Note: the PDK is modified. The flow below ran on ASAP7 with modified .lib files, in which the cells' delays, pin capacitances and power were randomly rescaled. The results are therefore not those of the original ASAP7. The other PDK files (.lef, .gds, wire RC) are unchanged.

**config.mk**
```make
export PLATFORM = asap7
export DESIGN_NAME = csr_access_unit
export DESIGN_NICKNAME = d
export VERILOG_FILES = /design/src/rtl/csr_access_unit.sv
export SDC_FILE = /design/constraint.sdc
export NUM_CORES = 1
export LEC_CHECK = 0
export BC_NLDM_LIB_FILES = /design/modified/asap7sc7p5t_AO_RVT_FF_nldm_211120.lib /design/modified/asap7sc7p5t_INVBUF_RVT_FF_nldm_220122.lib /design/modified/asap7sc7p5t_OA_RVT_FF_nldm_211120.lib /design/modified/asap7sc7p5t_SIMPLE_RVT_FF_nldm_211120.lib /design/modified/asap7sc7p5t_SEQ_RVT_FF_nldm_220123.lib
export BUFFER_PORTS_ARGS = -buffer_cell BUFx2_ASAP7_75t_R
export CORE_MARGIN = 2
export CORE_UTILIZATION = 47
export CORNER = BC
export DETAILED_ROUTE_END_ITERATION = 6
export GPL_TIMING_DRIVEN = 0
export PLACE_DENSITY = 0.78
export SLEW_MARGIN = 20
export SYNTH_ARGS = -nofsm -noshare
export SYNTH_HDL_FRONTEND = slang
export SYNTH_SLANG_ARGS = --single-unit
```
**constraint.sdc**
```tcl
# times in ps, capacitances in fF
create_clock -name clk -period 190 [get_ports clk]
set_clock_uncertainty 5 [all_clocks]
set_input_delay 9.5 -clock clk [delete_from_list [all_inputs] [get_ports clk]]
set_output_delay 9.5 -clock clk [all_outputs]
set_load 0.5 [all_outputs]
```
**src/rtl/csr_access_unit.sv**
```systemverilog
// csr_access_unit: sequences one Zicsr instruction (CSRRW/RS/RC and the
// immediate forms) as IDLE -> [READ] -> [WRITE] -> DONE against an external
// CSR file with a combinational read port and a strobed write port.
// All outputs are decoded from registered state, so they fall to 0 as soon as
// the asynchronous active-low reset is applied.
// Optional build macro: CSR_ACCESS_READONLY_CHECK_EN. When it is defined,
// writes to the read-only CSR region (address[11:10] == 2'b11) trap as illegal.
module csr_access_unit #(
    parameter int CSR_ADDRESS_WIDTH = 12
) (
    input  logic                         clk,
    input  logic                         rst,
    input  logic                         start,
    input  logic [2:0]                   funct3,
    input  logic [CSR_ADDRESS_WIDTH-1:0] csrAddress,
    input  logic [4:0]                   rs1Index,
    input  logic [4:0]                   rdIndex,
    input  logic [31:0]                  rs1Data,
    output logic                         busy,
    output logic                         done,
    output logic                         illegal,
    output logic                         rdWriteEnable,
    output logic [31:0]                  rdData,
    output logic                         csrReadEnable,
    output logic [CSR_ADDRESS_WIDTH-1:0] csrReadAddress,
    input  logic [31:0]                  csrReadData,
    output logic                         csrWriteEnable,
    output logic [CSR_ADDRESS_WIDTH-1:0] csrWriteAddress,
    output logic [31:0]                  csrWriteData
);

    typedef enum logic [1:0] {IDLE, READ, WRITE, DONE} state_e;

    state_e                         state_q, state_d;
    logic [1:0]                     op_q, op_d;       // 01 write, 10 set, 11 clear
    logic [CSR_ADDRESS_WIDTH-1:0]   addr_q, addr_d;
    logic [31:0]                    src_q, src_d;
    logic [31:0]                    old_q, old_d;
    logic                           wr_q, wr_d;       // instruction writes the CSR
    logic                           ill_q, ill_d;
    logic                           rd_q, rd_d;       // a READ cycle actually happened
    logic                           rdnz_q, rdnz_d;   // destination is not x0

    logic do_read, do_write, ro_trap, ill_start;
    logic [31:0] wdata;

    // Decode of the incoming instruction; only consulted when a start is accepted.
    always_comb begin
        do_read  = (funct3[1:0] == 2'b01) ? (rdIndex != 5'd0) : 1'b1;
        do_write = (funct3[1:0] == 2'b01) ? 1'b1 : (rs1Index != 5'd0);
`ifdef CSR_ACCESS_READONLY_CHECK_EN
        ro_trap  = do_write && (csrAddress[CSR_ADDRESS_WIDTH-1 -: 2] == 2'b11);
`else
        ro_trap  = 1'b0;
`endif
        ill_start = (funct3[1:0] == 2'b00) || ro_trap;
    end

    // Next-state and operand capture.
    always_comb begin
        state_d = state_q;
        op_d    = op_q;
        addr_d  = addr_q;
        src_d   = src_q;
        old_d   = old_q;
        wr_d    = wr_q;
        ill_d   = ill_q;
        rd_d    = rd_q;
        rdnz_d  = rdnz_q;
        unique case (state_q)
            IDLE: begin
                if (start) begin
                    op_d    = funct3[1:0];
                    addr_d  = csrAddress;
                    src_d   = funct3[2] ? {27'b0, rs1Index} : rs1Data;
                    old_d   = 32'd0;
                    rd_d    = 1'b0;
                    wr_d    = do_write;
                    rdnz_d  = (rdIndex != 5'd0);
                    ill_d   = ill_start;
                    state_d = ill_start ? DONE : (do_read ? READ : WRITE);
                end
            end
            READ: begin
                old_d   = csrReadData;
                rd_d    = 1'b1;
                state_d = wr_q ? WRITE : DONE;
            end
            WRITE:   state_d = DONE;
            DONE:    state_d = IDLE;
            default: state_d = IDLE;
        endcase
    end

    // State and operand registers; reset clears everything so outputs drop at once.
    always_ff @(posedge clk or negedge rst) begin
        if (!rst) begin
            state_q <= IDLE;
            op_q    <= 2'b00;
            addr_q  <= '0;
            src_q   <= 32'd0;
            old_q   <= 32'd0;
            wr_q    <= 1'b0;
            ill_q   <= 1'b0;
            rd_q    <= 1'b0;
            rdnz_q  <= 1'b0;
        end else begin
            state_q <= state_d;
            op_q    <= op_d;
            addr_q  <= addr_d;
            src_q   <= src_d;
            old_q   <= old_d;
            wr_q    <= wr_d;
            ill_q   <= ill_d;
            rd_q    <= rd_d;
            rdnz_q  <= rdnz_d;
        end
    end

    // Write value from the latched operation.
    always_comb begin
        unique case (op_q)
            2'b01:   wdata = src_q;
            2'b10:   wdata = old_q | src_q;
            default: wdata = old_q & ~src_q;
        endcase
    end

    // Moore outputs; address/data buses are zero whenever their strobe is low.
    assign busy            = (state_q != IDLE);
    assign done            = (state_q == DONE);
    assign illegal         = done & ill_q;
    assign rdWriteEnable   = done & rd_q & rdnz_q & ~ill_q;
    assign rdData          = done ? old_q : 32'd0;
    assign csrReadEnable   = (state_q == READ);
    assign csrReadAddress  = csrReadEnable ? addr_q : '0;
    assign csrWriteEnable  = (state_q == WRITE);
    assign csrWriteAddress = csrWriteEnable ? addr_q : '0;
    assign csrWriteData    = csrWriteEnable ? wdata : 32'd0;

endmodule

```
**asap7_excerpts/config.mk**
```make
# Some lines of asap7/config.mk
# The design's config.mk overrides what is set with ?=.
export DONT_USE_CELLS          = *x1p*_ASAP7* *xp*_ASAP7*
export DONT_USE_CELLS          += SDF* ICG*
export IO_PLACER_H             ?= M4
export IO_PLACER_V             ?= M5
export PLACE_DENSITY ?= 0.60
export MIN_ROUTING_LAYER       ?= M2
export MIN_CLK_ROUTING_LAYER   ?= M4
export MAX_ROUTING_LAYER       ?= M7
```
**asap7_excerpts/tech.lef**
```lef
# Some lines of asap7/lef/asap7_tech_1x_201209.lef
LAYER M2
  TYPE ROUTING ;
  DIRECTION HORIZONTAL ;
  WIDTH 0.018 ;
  PITCH 0.045 0.036 ;
END M2
LAYER M3
  TYPE ROUTING ;
  DIRECTION VERTICAL ;
  PITCH 0.036 ;
  WIDTH 0.018 ;
END M3
LAYER M4
  TYPE ROUTING ;
  DIRECTION HORIZONTAL ;
  PITCH 0.048 ;
  WIDTH 0.024 ;
END M4
LAYER M5
  TYPE ROUTING ;
  DIRECTION VERTICAL ;
  PITCH 0.048 ;
  WIDTH 0.024 ;
END M5
LAYER M6
  TYPE ROUTING ;
  DIRECTION HORIZONTAL ;
  PITCH 0.064 ;
  WIDTH 0.032 ;
END M6
LAYER M7
  TYPE ROUTING ;
  DIRECTION VERTICAL ;
  PITCH 0.064 ;
  WIDTH 0.032 ;
  TYPE ROUTING ;
  DIRECTION VERTICAL ;
END M7
# Some lines of asap7/lef/asap7sc7p5t_28_R_1x_220121a.lef
SITE asap7sc7p5t
  CLASS CORE ;
  SIZE 0.054 BY 0.270 ;
END asap7sc7p5t
```
**asap7_excerpts/setRC.tcl**
```tcl
# Some lines of asap7/setRC.tcl
# kohm/um and fF/um, for estimates until the routed wires are extracted.
set_layer_rc -layer M2 -resistance 4.62311E-02 -capacitance 1.84542E-01
set_layer_rc -layer M3 -resistance 3.63251E-02 -capacitance 1.53955E-01
set_layer_rc -layer M4 -resistance 2.03083E-02 -capacitance 1.89434E-01
set_layer_rc -layer M5 -resistance 1.93005E-02 -capacitance 1.71593E-01
set_layer_rc -layer M6 -resistance 1.18619E-02 -capacitance 1.76146E-01
set_layer_rc -layer M7 -resistance 1.25311E-02 -capacitance 1.47030E-01
set_wire_rc -signal -resistance 3.23151E-02 -capacitance 1.73323E-01
set_wire_rc -clock -resistance 5.13971E-02 -capacitance 1.44549E-01
```
**asap7_excerpts/modified/cells.lib**
```liberty
/* modified .lib (not the original values) */
/* Excerpt of the modified library that the flow read. It holds, for a selection of cell families,
   the type with the most instances after synthesis of the first run. Some cells of the worst setup
   path after layout of the first run are included. Some of that path's arcs have their delay table,
   with only the index points near the path's slews and loads. Of an arc's conditions, only those
   that set its delay on the path are kept. The other tables are samples, cut to their first index
   points. Units and nominal conditions, the same in each file, are given once. Everything else is
   left out. */
/* /design/modified/asap7sc7p5t_AO_RVT_FF_nldm_211120.lib (modified) */
library (asap7sc7p5t_AO_RVT_FF_nldm_211120) {
  delay_model : table_lookup;
  capacitive_load_unit (1,ff);
  leakage_power_unit : "1pW";
  time_unit : "1ps";
  voltage_unit : "1V";
  nom_voltage : 0.77;
  lu_table_template (delay_template_7x7_x1) {
    variable_1 : input_net_transition;
    variable_2 : total_output_net_capacitance;
  }
  cell (AO32x1_ASAP7_75t_R) {
    area : 0.11664;
    leakage_power () {
      value : 105.364;
    }
    pin (Y) {
      direction : output;
      function : "(A1 * A2 * A3) + (B1 * B2)";
      timing () {
        related_pin : "A1";
        timing_sense : positive_unate;
        timing_type : combinational;
        cell_rise (delay_template_7x7_x1) {
          index_1 ("5, 10, 20");
          index_2 ("0.72, 1.44");
          values ( \
            "15.14, 17.5562", \
            "16.3625, 18.7733", \
            "18.8203, 21.227" \
          );
        }
      }
    }
    pin (A1) {
      direction : input;
      capacitance : 0.817222;
      rise_capacitance : 0.810019;
      fall_capacitance : 0.817222;
    }
    pin (A2) {
      direction : input;
      capacitance : 0.690513;
      rise_capacitance : 0.690513;
      fall_capacitance : 0.68559;
    }
    pin (A3) {
      direction : input;
      capacitance : 0.760649;
      rise_capacitance : 0.760649;
      fall_capacitance : 0.755333;
    }
    pin (B1) {
      direction : input;
      capacitance : 0.714286;
      rise_capacitance : 0.713184;
      fall_capacitance : 0.714286;
    }
    pin (B2) {
      direction : input;
      capacitance : 0.651341;
      rise_capacitance : 0.651341;
      fall_capacitance : 0.643794;
    }
  }
}
/* /design/modified/asap7sc7p5t_INVBUF_RVT_FF_nldm_220122.lib (modified) */
library (asap7sc7p5t_INVBUF_RVT_FF_nldm_211120) {
  lu_table_template (delay_template_7x7_x1) {
    variable_1 : input_net_transition;
    variable_2 : total_output_net_capacitance;
  }
  cell (BUFx2_ASAP7_75t_R) {
    area : 0.0729;
    leakage_power () {
      value : 80.8901;
    }
    pin (Y) {
      direction : output;
      function : "A";
      timing () {
        related_pin : "A";
        timing_sense : positive_unate;
        timing_type : combinational;
        cell_fall (delay_template_7x7_x1) {
          index_1 ("5, 10");
          index_2 ("1.44, 2.88, 5.76");
          values ( \
            "15.2704, 17.7903, 22.1399", \
            "17.1376, 19.6594, 23.9757" \
          );
        }
      }
    }
    pin (A) {
      direction : input;
      capacitance : 0.640517;
      rise_capacitance : 0.640517;
      fall_capacitance : 0.640144;
    }
  }
  cell (BUFx4f_ASAP7_75t_R) {
    area : 0.11664;
    pin (Y) {
      direction : output;
      function : "A";
      timing () {
        related_pin : "A";
        timing_sense : positive_unate;
        timing_type : combinational;
        cell_fall (delay_template_7x7_x1) {
          index_1 ("20, 40");
          index_2 ("2.88, 5.76");
          values ( \
            "20.025, 22.4744", \
            "25.2187, 27.8438" \
          );
        }
      }
    }
    pin (A) {
      direction : input;
      capacitance : 1.20984;
      rise_capacitance : 1.20984;
      fall_capacitance : 1.20922;
    }
  }
  cell (INVx1_ASAP7_75t_R) {
    area : 0.04374;
    leakage_power () {
      value : 49.2505;
    }
    pin (Y) {
      direction : output;
      function : "!A";
    }
    pin (A) {
      direction : input;
      capacitance : 0.96404;
      rise_capacitance : 0.963986;
      fall_capacitance : 0.96404;
    }
  }
  cell (INVx3_ASAP7_75t_R) {
    area : 0.0729;
    pin (Y) {
      direction : output;
      function : "!A";
      timing () {
        related_pin : "A";
        timing_sense : negative_unate;
        timing_type : combinational;
        cell_fall (delay_template_7x7_x1) {
          index_1 ("20, 40");
          index_2 ("5.76, 11.52");
          values ( \
            "16.0815, 23.23", \
            "20.6593, 30.1851" \
          );
        }
      }
    }
    pin (A) {
      direction : input;
      capacitance : 2.76282;
      rise_capacitance : 2.76172;
      fall_capacitance : 2.76282;
    }
  }
}
/* /design/modified/asap7sc7p5t_OA_RVT_FF_nldm_211120.lib (modified) */
library (asap7sc7p5t_OA_RVT_FF_nldm_211120) {
  lu_table_template (delay_template_7x7_x1) {
    variable_1 : input_net_transition;
    variable_2 : total_output_net_capacitance;
  }
  power_lut_template (power_template_7x7_x1) {
    variable_1 : input_transition_time;
    variable_2 : total_output_net_capacitance;
  }
  cell (OA211x2_ASAP7_75t_R) {
    area : 0.11664;
    leakage_power () {
      value : 99.9817;
    }
    pin (Y) {
      direction : output;
      function : "(A1 * B * C) + (A2 * B * C)";
      timing () {
        related_pin : "B";
        timing_sense : positive_unate;
        timing_type : combinational;
        when : "(A1 * A2 * C)";
        cell_fall (delay_template_7x7_x1) {
          index_1 ("10, 20");
          index_2 ("1.44, 2.88");
          values ( \
            "26.6114, 29.4295", \
            "29.6766, 32.4987" \
          );
        }
      }
      timing () {
        related_pin : "C";
        timing_sense : positive_unate;
        timing_type : combinational;
        when : "(A1 * A2 * B)";
        cell_fall (delay_template_7x7_x1) {
          index_1 ("10, 20");
          index_2 ("1.44, 2.88");
          values ( \
            "28.0972, 30.9565", \
            "31.3123, 34.1764" \
          );
        }
      }
      internal_power () {
        related_pin : "C";
        when : "(!A1 * A2 * B)";
        rise_power (power_template_7x7_x1) {
          index_1 ("5, 10");
          index_2 ("1.44, 2.88");
          values ( \
            "0.249127, 0.25564", \
            "0.246817, 0.253109" \
          );
        }
      }
    }
    pin (A1) {
      direction : input;
      capacitance : 0.595283;
      rise_capacitance : 0.590303;
      fall_capacitance : 0.595283;
    }
    pin (A2) {
      direction : input;
      capacitance : 0.627461;
      rise_capacitance : 0.627074;
      fall_capacitance : 0.627461;
    }
    pin (B) {
      direction : input;
      capacitance : 0.480719;
      rise_capacitance : 0.480719;
      fall_capacitance : 0.47332;
    }
    pin (C) {
      direction : input;
      capacitance : 0.491987;
      rise_capacitance : 0.491987;
      fall_capacitance : 0.483056;
    }
  }
}
/* /design/modified/asap7sc7p5t_SIMPLE_RVT_FF_nldm_211120.lib (modified) */
library (asap7sc7p5t_SIMPLE_RVT_FF_nldm_250407) {
  lu_table_template (delay_template_7x7) {
    variable_1 : input_net_transition;
    variable_2 : total_output_net_capacitance;
  }
  power_lut_template (power_template_7x7) {
    variable_1 : input_transition_time;
    variable_2 : total_output_net_capacitance;
  }
  cell (AND3x1_ASAP7_75t_R) {
    area : 0.08748;
    cell_leakage_power : 49.6514;
    leakage_power () {
      value : 49.6514;
    }
    pin (Y) {
      direction : output;
      function : "(A * B * C)";
      timing () {
        related_pin : "A";
        timing_sense : positive_unate;
        timing_type : combinational;
        cell_rise (delay_template_7x7) {
          index_1 ("5, 10");
          index_2 ("0.72, 1.44, 2.88");
          values ( \
            "14.912, 17.3356, 21.474", \
            "16.1008, 18.5109, 22.6429" \
          );
        }
      }
    }
    pin (A) {
      direction : input;
      capacitance : 0.672922;
      rise_capacitance : 0.671995;
      fall_capacitance : 0.672922;
    }
    pin (B) {
      direction : input;
      capacitance : 0.63082;
      rise_capacitance : 0.63082;
      fall_capacitance : 0.619314;
    }
    pin (C) {
      direction : input;
      capacitance : 0.66478;
      rise_capacitance : 0.66478;
      fall_capacitance : 0.652482;
    }
  }
  cell (NAND2x1_ASAP7_75t_R) {
    area : 0.08748;
    cell_leakage_power : 59.8787;
    leakage_power () {
      value : 59.8787;
    }
    pin (Y) {
      direction : output;
      function : "(!A) + (!B)";
      timing () {
        related_pin : "A";
        timing_sense : negative_unate;
        timing_type : combinational;
        cell_rise (delay_template_7x7) {
          index_1 ("5, 10");
          index_2 ("0.72, 1.44");
          values ( \
            "10.159, 12.7819", \
            "12.3061, 14.9447" \
          );
        }
      }
    }
    pin (A) {
      direction : input;
      capacitance : 1.51057;
      rise_capacitance : 1.51057;
      fall_capacitance : 1.46343;
    }
    pin (B) {
      direction : input;
      capacitance : 1.51277;
      rise_capacitance : 1.51052;
      fall_capacitance : 1.51277;
    }
  }
  cell (NOR2x1_ASAP7_75t_R) {
    area : 0.08748;
    cell_leakage_power : 33.4872;
    leakage_power () {
      value : 33.4872;
    }
    pin (Y) {
      direction : output;
      function : "(!A * !B)";
      timing () {
        related_pin : "A";
        timing_sense : negative_unate;
        timing_type : combinational;
        cell_rise (delay_template_7x7) {
          index_1 ("5, 10");
          index_2 ("0.72, 1.44");
          values ( \
            "5.49154, 7.02048", \
            "6.47794, 8.05568" \
          );
        }
      }
      internal_power () {
        related_pin : "B";
        rise_power (power_template_7x7) {
          index_1 ("5, 10");
          index_2 ("0.72, 1.44");
          values ( \
            "0.472049, 0.482958", \
            "0.45992, 0.468967" \
          );
        }
      }
    }
    pin (A) {
      direction : input;
      capacitance : 1.39448;
      rise_capacitance : 1.34752;
      fall_capacitance : 1.39448;
    }
    pin (B) {
      direction : input;
      capacitance : 1.41336;
      rise_capacitance : 1.41336;
      fall_capacitance : 1.41085;
    }
  }
  cell (OR3x1_ASAP7_75t_R) {
    area : 0.08748;
    cell_leakage_power : 112.85;
    leakage_power () {
      value : 112.85;
    }
    pin (Y) {
      direction : output;
      function : "(A) + (B) + (C)";
      timing () {
        related_pin : "A";
        timing_sense : positive_unate;
        timing_type : combinational;
        cell_rise (delay_template_7x7) {
          index_1 ("5, 10, 20");
          index_2 ("0.72, 1.44, 2.88");
          values ( \
            "10.4848, 12.6694, 16.7641", \
            "11.9618, 14.1492, 18.2517", \
            "13.9793, 16.1981, 20.3569" \
          );
        }
      }
    }
    pin (A) {
      direction : input;
      capacitance : 0.92171;
      rise_capacitance : 0.92171;
      fall_capacitance : 0.919978;
    }
    pin (B) {
      direction : input;
      capacitance : 0.864594;
      rise_capacitance : 0.848059;
      fall_capacitance : 0.864594;
    }
    pin (C) {
      direction : input;
      capacitance : 0.911238;
      rise_capacitance : 0.89276;
      fall_capacitance : 0.911238;
    }
  }
  cell (TIEHIx1_ASAP7_75t_R) {
    area : 0.04374;
    cell_leakage_power : 0.67458;
    leakage_power () {
      value : 0.67458;
    }
    pin (H) {
      direction : output;
      function : "1";
    }
  }
  cell (XNOR2x2_ASAP7_75t_R) {
    area : 0.16038;
    cell_leakage_power : 208.393;
    leakage_power () {
      value : 208.393;
    }
    pin (Y) {
      direction : output;
      function : "(A * B) + (!A * !B)";
      timing () {
        related_pin : "A";
        timing_sense : non_unate;
        timing_type : combinational;
        cell_rise (delay_template_7x7) {
          index_1 ("5, 10");
          index_2 ("1.44, 2.88");
          values ( \
            "15.7588, 17.4821", \
            "16.6369, 18.3643" \
          );
        }
      }
    }
    pin (A) {
      direction : input;
      capacitance : 1.41773;
      rise_capacitance : 1.40934;
      fall_capacitance : 1.41773;
    }
    pin (B) {
      direction : input;
      capacitance : 1.32879;
      rise_capacitance : 1.32879;
      fall_capacitance : 1.20286;
    }
  }
}
/* /design/modified/asap7sc7p5t_SEQ_RVT_FF_nldm_220123.lib (modified) */
library (asap7sc7p5t_SEQ_RVT_FF_nldm_220123) {
  lu_table_template (delay_template_7x7) {
    variable_1 : input_net_transition;
    variable_2 : total_output_net_capacitance;
  }
  power_lut_template (passive_power_template_7x1) {
    variable_1 : input_transition_time;
  }
  cell (DFFASRHQNx1_ASAP7_75t_R) {
    area : 0.37908;
    leakage_power () {
      value : 207.831;
    }
    pin (QN) {
      direction : output;
      function : "IQN";
      timing () {
        related_pin : "CLK";
        timing_sense : non_unate;
        timing_type : rising_edge;
        cell_rise (delay_template_7x7) {
          index_1 ("20, 40, 80");
          index_2 ("1.44, 2.88, 5.76");
          values ( \
            "38.4499, 43.4653, 51.7893", \
            "41.8269, 46.8437, 55.167", \
            "46.256, 51.2697, 59.5879" \
          );
        }
      }
    }
    pin (CLK) {
      direction : input;
      capacitance : 0.639003;
      rise_capacitance : 0.639003;
      fall_capacitance : 0.638757;
      internal_power () {
        when : "(!D * !RESETN * !SETN * !QN)";
        rise_power (passive_power_template_7x1) {
          index_1 ("5, 10, 20");
          values ( \
            "0.30105, 0.296694, 0.292475" \
          );
        }
      }
    }
    pin (D) {
      direction : input;
      capacitance : 0.791755;
      rise_capacitance : 0.791755;
      fall_capacitance : 0.788049;
    }
    pin (RESETN) {
      direction : input;
      capacitance : 1.01969;
      rise_capacitance : 1.01969;
      fall_capacitance : 1.01638;
    }
    pin (SETN) {
      direction : input;
      capacitance : 1.47886;
      rise_capacitance : 1.47588;
      fall_capacitance : 1.47886;
    }
    ff (IQN,IQNN) {
      clear : "!SETN";
      clocked_on : "CLK";
      next_state : "!D";
      preset : "!RESETN";
    }
  }
}
```
Results with the modified .lib:
The excerpt's cells in the synthesized netlist of the first run.
Cells by type: NOR2x1 (number 88, total area 7.698 um^2); DFFASRHQNx1 (number 84, total area 31.843 um^2); INVx1 (number 77, total area 3.368 um^2); OA211x2 (number 51, total area 5.949 um^2); OR3x1 (number 33, total area 2.887 um^2); AO32x1 (number 32, total area 3.732 um^2); BUFx2 (number 27, total area 1.968 um^2); XNOR2x2 (number 15, total area 2.406 um^2); AND3x1 (number 10, total area 0.875 um^2); NAND2x1 (number 9, total area 0.787 um^2); BUFx4f (number 1, total area 0.117 um^2); INVx3 (number 1, total area 0.073 um^2); TIEHIx1 (number 1, total area 0.044 um^2); other types (16) (number 103, total area 10.789 um^2); all cells (number 532, total area 72.536 um^2).

Worst setup path after layout of the first run, arc by arc. Loads are pin plus wire capacitance. Wire resistance can move a delay away from a plain table lookup.

Kind: register to output. Clock arrival at the launching flip-flop: 57.0 ps.

Arc by arc: DFFASRHQNx1 (arc CLK -> QN, edge in and out rise -> rise, wire delay to the input 0.0 ps, input transition 24.0 ps, output load 5.30 fF, arc delay 51.0 ps, output arrival 108.0 ps); INVx3 (arc A -> Y, edge in and out rise -> fall, wire delay to the input 0.3 ps, input transition 36.5 ps, output load 6.38 fF, arc delay 20.6 ps, output arrival 129.0 ps); BUFx4f (arc A -> Y, edge in and out fall -> fall, wire delay to the input 0.5 ps, input transition 26.9 ps, output load 3.81 fF, arc delay 22.4 ps, output arrival 151.9 ps); OA211x2 (arc C -> Y, edge in and out fall -> fall, wire delay to the input 0.6 ps, input transition 10.5 ps, output load 1.11 fF, arc delay 27.5 ps, output arrival 180.1 ps); OA211x2 (arc B -> Y, edge in and out fall -> fall, wire delay to the input 0.2 ps, input transition 10.1 ps, output load 0.88 fF, arc delay 25.5 ps, output arrival 205.8 ps); BUFx2 (arc A -> Y, edge in and out fall -> fall, wire delay to the input 0.1 ps, input transition 9.5 ps, output load 0.89 fF, arc delay 15.9 ps, output arrival 221.8 ps).

Arrival: 221.9 ps. Data required time: 175.5 ps. Path slack: -46.4 ps.

Results with the modified .lib:
==> results.cfg, run 1 <==
[route]
dr.pass1.iters = 4
vias_per_cell = 6.635
final_antenna_net_count = 0
num_vias = 7743
drt_iter0_drc = 233
wl_per_cell_um = 2.202
drc = 0
wl_um = 2570

[status]
status = finished with violations
violations = negative setup slack

[synthesis]
syn_area_per_cell_um2 = 0.1363
synth_async_sr_flop_share_pct = 100.0
ys_seq_area_share_pct = 43.90
synth-seq-cells = 84
ys.flop_type = DFFASRHQNx1
synthCells = 532
synthesis.area_um2 = 72.54
ys_types = 29
ys_warn_count = 1

[pwr]
p_per_area_nw_per_um2 = 40720
p_leak_nw = 66.47
p_int_w = 0.002581
p_seq_share_pct = 28.6
irDropWorstVdd_mv = 13.63
p_comb_share_pct = 63.0
switching_share_pct = 46.77
clockPowerShare_pct = 8.4
p_switching_w = 0.002268

[setup_path]
reg2reg_depth = 7
critPathMaxFanout = 5
crit_type = reg -> out
cp-start-kind = register
required_ps = 176
cp_data_arrival_time_ps = 222
cp-end-kind = output pin

[timing]
finalCritPeriodShare_pct = 124.4
maxSlewHeadroom_pct = 76.37
rsz0062_at_grt = true
period_needed_ps = 236.4
final-hold-violation-count = 0
max_freq_mhz = 4230
worst_slack_ps = -46.43
drv_slew = 0
tightest_slew_ps = 75.60
setup_viol = 141

[hold_path]
hold_class = in -> reg
min_path_cells = 5

[place]
io_buffers = 185
dp_hpwl_um = 1686
gp_congestion = 0.5768
dp.cells = 892

[cells_and_area]
nets = 1164
final_common_cell = BUFx2
final_util_pct = 79.26
drive_gt1_share_pct = 58.31
syn_to_final_growth_pct = 64.18
final_cells = 1167
antennaDiodeCount = 0
layout_common_cells = BUFx2 (366), BUFx3 (85), DFFASRHQNx1 (84), TIEHIx1 (84), INVx1 (76)

[grt]
grt_util_m2_pct = 20.74
use_m3_pct = 22.92
track_usage_pct = 10.84
use_m4_pct = 5.290
top_usage_layer = M3
grt_pass1_wl_um = 3699
grt_max_degree = 36
grt_overflow_total = 0
grt_pass1_vias = 7146

[floorplan]
core_um2 = 150.2
pin_count = 186
rows = 45
die_h_um = 16.42
initial_utilization_pct = 48.28
dieArea_um2 = 269.7
die_x_um = 16.42

[run]
drv_cap = 0

[clock_network]
path_clk_slew_ps = 25
htreeDepth = 3
cts_made_buffers = 9
clk_latency_ps = 57
root_buffer = BUFx4
clock_sinks = 84
cts_tree = built
clock_path_buffers = 2
-- metal layers --
layer  share of wire, %  routed length (um)  vias up
M1                    -                   -     2794
M2                   29                 753     4094
M3                   50                1278      735
M4                   16                 404      120
M5                  5.2                 134        0
M6                    0                   0        0
M7                    0                   0        -
-- critical path: stages, from the launching register on --
cell         delay (ps)
DFFASRHQNx1          51
INVx3                21
BUFx4f               22
OA211x2              28
OA211x2              26
BUFx2                16
-- layout make-up --
cell class,instances,area (um^2)
plain buffers,43,6.284
clock buffers,11,1.064
clock inverters,5,0.3353
fillers,620,31.16
inverters,82,3.732
multi-input cells,320,34.26
flip-flops and latches,84,31.84
well taps,90,2.624
tie cells,84,3.674
repair buffers,448,35.27
-- path summary, 6_finish.rpt --
| check | start | to | slack (ps) |
|---|---|---|---|
| max in group asynchronous | rst | src_q[12] | 138 |
| worst min register to register | src_q[21] | src_q[21] | 34 |
| min in group asynchronous | rst | old_q[2] | 6 |
| worst max-delay path | state_q[1] | csrWriteData[27] | -46 |
| worst max register to register | state_q[1] | src_q[4] | -21 |
| worst min-delay path | csrAddress[3] | addr_q[3] | 2 |
-- sequential cells by signal, summed over array words and instances (netlist names) --
register  cells
op_q          2
rdnz_q        1
rd_q          1
wr_q          1
ill_q         1
addr_q       12
old_q        32
state_q       2
src_q        32
-- power by group through the flow --
stage | Clock [W] | Sequential [W] | Combinational [W]
6_report | 0.000406 | 0.00139 | 0.00306
3_5_place_dp | 0 | 0.00136 | 0.00238
2_1_floorplan | 0 | 0.00133 | 0.00182
3_3_place_gp | 0 | 0.00135 | 0.00234
4_1_cts | 0.000408 | 0.00137 | 0.00293
5_1_grt | 0.000424 | 0.00140 | 0.00316
-- timing repair --
action / 4_1_cts / 5_1_grt
cloned: 2 / 1
resized for setup: 144 / 30
pin swaps: 8 / 7
endpoints found under the setup margin: 149 / 142
setup buffers: 20 / 0
hold buffers: 187 / 51
hold endpoints to repair: 167 / 50
-- cell families after synthesis --
group / synth area share [%]
AOI/OAI and AO/OA: 24.34
and+or+nand+nor: 17.99
buffers and inverters: 10.39
DFF: 43.90
xor gates and xnor gates: 3.317
other: 0.06030
-- per-stage QoR --
stage	TNS [ps]	hold WS (ps)	power, W	setup WS [ps]	cell area [um^2]
after CTS	-3909	-14.06	0.004702	-45.70	114.1
after global routing	-5090	0.1878	0.004990	-53.70	119.1
after global placement	-900.7	22.17	0.003697	-19.19	92.28
after floorplan	0	-10.04	0.003150	4.044	76.17
after detailed placement	-1015	16.37	0.003745	-20.63	92.93
final	-4166	2.038	0.004849	-46.43	119.1
-- cells in the mapped netlist, types with 2 or more instances --
| master | number | area, um^2 |
|---|---|---|
| OA21x2 | 21 | 2.143 |
| DFFASRHQNx1 | 84 | 31.84 |
| AO21x1 | 23 | 2.012 |
| OR3x1 | 33 | 2.887 |
| AO32x1 | 32 | 3.732 |
| NAND2x1 | 9 | 0.7873 |
| AOI21x1 | 5 | 0.5832 |
| BUFx2 | 27 | 1.968 |
| BUFx6f | 5 | 0.7290 |
| INVx2 | 4 | 0.2333 |
| BUFx3 | 12 | 1.050 |
| INVx1 | 77 | 3.368 |
| OR4x1 | 2 | 0.2041 |
| OAI21x1 | 19 | 2.216 |
| XNOR2x2 | 15 | 2.406 |
| AND3x1 | 10 | 0.8748 |
| NOR2x1 | 88 | 7.698 |
| OA211x2 | 51 | 5.949 |
| AO21x2 | 4 | 0.4082 |
| OA31x2 | 2 | 0.4374 |
Note: power is estimated with default switching activity, not from simulation.
==> run 2, diff against run 1 <==
--- a/config.mk
+++ b/config.mk
@@ -13,6 +13,7 @@
 export DETAILED_ROUTE_END_ITERATION = 6
 export GPL_TIMING_DRIVEN = 0
 export PLACE_DENSITY = 0.78
+export RECOVER_POWER = 50
 export SLEW_MARGIN = 20
 export SYNTH_ARGS = -nofsm -noshare
 export SYNTH_HDL_FRONTEND = slang
Results with the modified .lib:
==> run 2 against run 1 <==
Effect of this change:
- the flow still finishes with violations (negative setup slack)
- die area unchanged
- sequential power barely moved
- fmax about the same
- global-route usage unchanged
- total power hardly changed
- largest cell class unchanged
- largest power group unchanged
==> results.cfg, run 2 (synthesis results as in run 1) <==
[place]
gp_congestion = 0.5768
place_ws_ps = -20.63
dp_hpwl_um = 1686
io_buffers = 185

[setup_path]
cp-start-kind = register
cp_data_arrival_time_ps = 222
required_ps = 176
critPathMaxFanout = 5
crit_type = reg -> out
cp-end-kind = output pin

[floorplan]
pin_count = 186
initial_utilization_pct = 48.28
core_um2 = 150.2
die_h_um = 16.42
dieArea_um2 = 269.7
rows = 45
die_x_um = 16.42

[timing]
maxSlewHeadroom_pct = 47.20
finalSetupTns_ps = -4219
hold_ws_ps = 2.033
period_needed_ps = 236.3
tightest_slew_ps = 169.0
max_freq_mhz = 4232
finalCritPeriodShare_pct = 124.4
final-hold-violation-count = 0
drv_slew = 0
setup_viol = 141
rsz0062_at_grt = true
worst_slack_ps = -46.31

[route]
drt_iter0_drc = 200
drc = 0
dr.pass1.iters = 4
wl_um = 2573
vias_per_cell = 6.614
wl_m3_um = 1275
wl_per_cell_um = 2.205
m2_length_um = 765
routed.top_layer = M5
num_vias = 7719
final_antenna_net_count = 0
m4_length_um = 396

[pwr]
p_per_area_nw_per_um2 = 40860
p_leak_nw = 65.92
power_w = 0.004845
irDropWorstVdd_mv = 13.67

[clock_network]
clk_latency_ps = 57
cts_tree = built
path_clk_slew_ps = 25
root_buffer = BUFx4
htreeDepth = 3
clock_sinks = 84
cts_made_buffers = 9
clock_path_buffers = 2

[cells_and_area]
drive_gt1_share_pct = 58.31
layout_common_cells = BUFx2 (369), BUFx3 (84), DFFASRHQNx1 (84), TIEHIx1 (84), INVx1 (76)
syn_to_final_growth_pct = 63.48
nets = 1164
antennaDiodeCount = 0
reg_top3 = old_q x32, src_q x32, addr_q x12
final_common_cell = BUFx2
fill_cells = 621
final_util_pct = 78.92

[grt]
grt_pass1_vias = 7146
grt_max_degree = 36
track_usage_pct = 10.84
grt_overflow_total = 0
grt_pass1_wl_um = 3699

[hold_path]
hold_class = in -> reg

[status]
status = finished with violations
violations = negative setup slack

[run]
drv_cap = 0
run 2: path summary, 6_finish.rpt:
| path | from | to | slack, ps | depth (start not counted) |
|---|---|---|---|---|
| hold reg to reg | src_q[21] | src_q[21] | 34 | 1 |
| setup / recovery | state_q[1] | csrWriteData[27] | -46 | 5 |
| hold / removal | csrAddress[3] | addr_q[3] | 2 | 5 |
| max in group asynchronous | rst | rd_q | 107 | 5 |
| setup reg to reg | state_q[1] | src_q[4] | -22 | 7 |
| min in group asynchronous | rst | old_q[5] | 14 | 5 |
run 2: repair_timing:
| item | 4_1_cts | 5_1_grt |
|---|---|---|
| pin swaps | 8 | 7 |
| resized for setup | 144 | 30 |
| hold buffers | 187 | 51 |
| endpoints found under the hold margin | 167 | 50 |
| setup buffers | 20 | 0 |
| gates cloned | 2 | 1 |
| setup endpoints to repair | 149 | 142 |
run 2: layout make-up:
class                      count  area [um^2]  area share (%)
clock inverter                 5       0.3353          0.2828
sequential                    84        31.84           26.85
tie                           84        3.674           3.098
timing repair buffer         448        34.76           29.31
multi-input combinational    320        34.26           28.89
clock buffer                  11        1.064          0.8976
tap                           90        2.624           2.213
inverter                      82        3.732           3.148
buffer                        43        6.284           5.299
run 2: metrics by stage:
step                std cells  instance area, um^2
finish                   1167                118.6
detailed placement        892                92.93
global placement          890                92.28
floorplan                 615                76.17
CTS                      1115                114.1
global route             1167                118.6
run 2: power breakdown:
group / total (W) / internal [W] / leakage [nW] / switching (W)
combinational: 0.00305 / 0.00150 / 54.6 / 0.00155
sequential: 0.00139 / 0.000952 / 10.3 / 0.000435
clock: 0.000405 / 0.000125 / 1.04 / 0.000280
total: 0.00485 / 0.00258 / 65.9 / 0.00227
run 2: critical path: stages, from the launching register on:
cell	delay, ps
DFFASRHQNx1	51
INVx3	21
BUFx4f	22
OA211x2	28
OA211x2	26
BUFx2	16
run 2: metal layers:
metal	track usage [%]	up-vias
M1	-	2794
M3	22.92	723
M6	0	0
M4	5.290	124
M5	3.895	0
M2	20.74	4078
M7	0	-
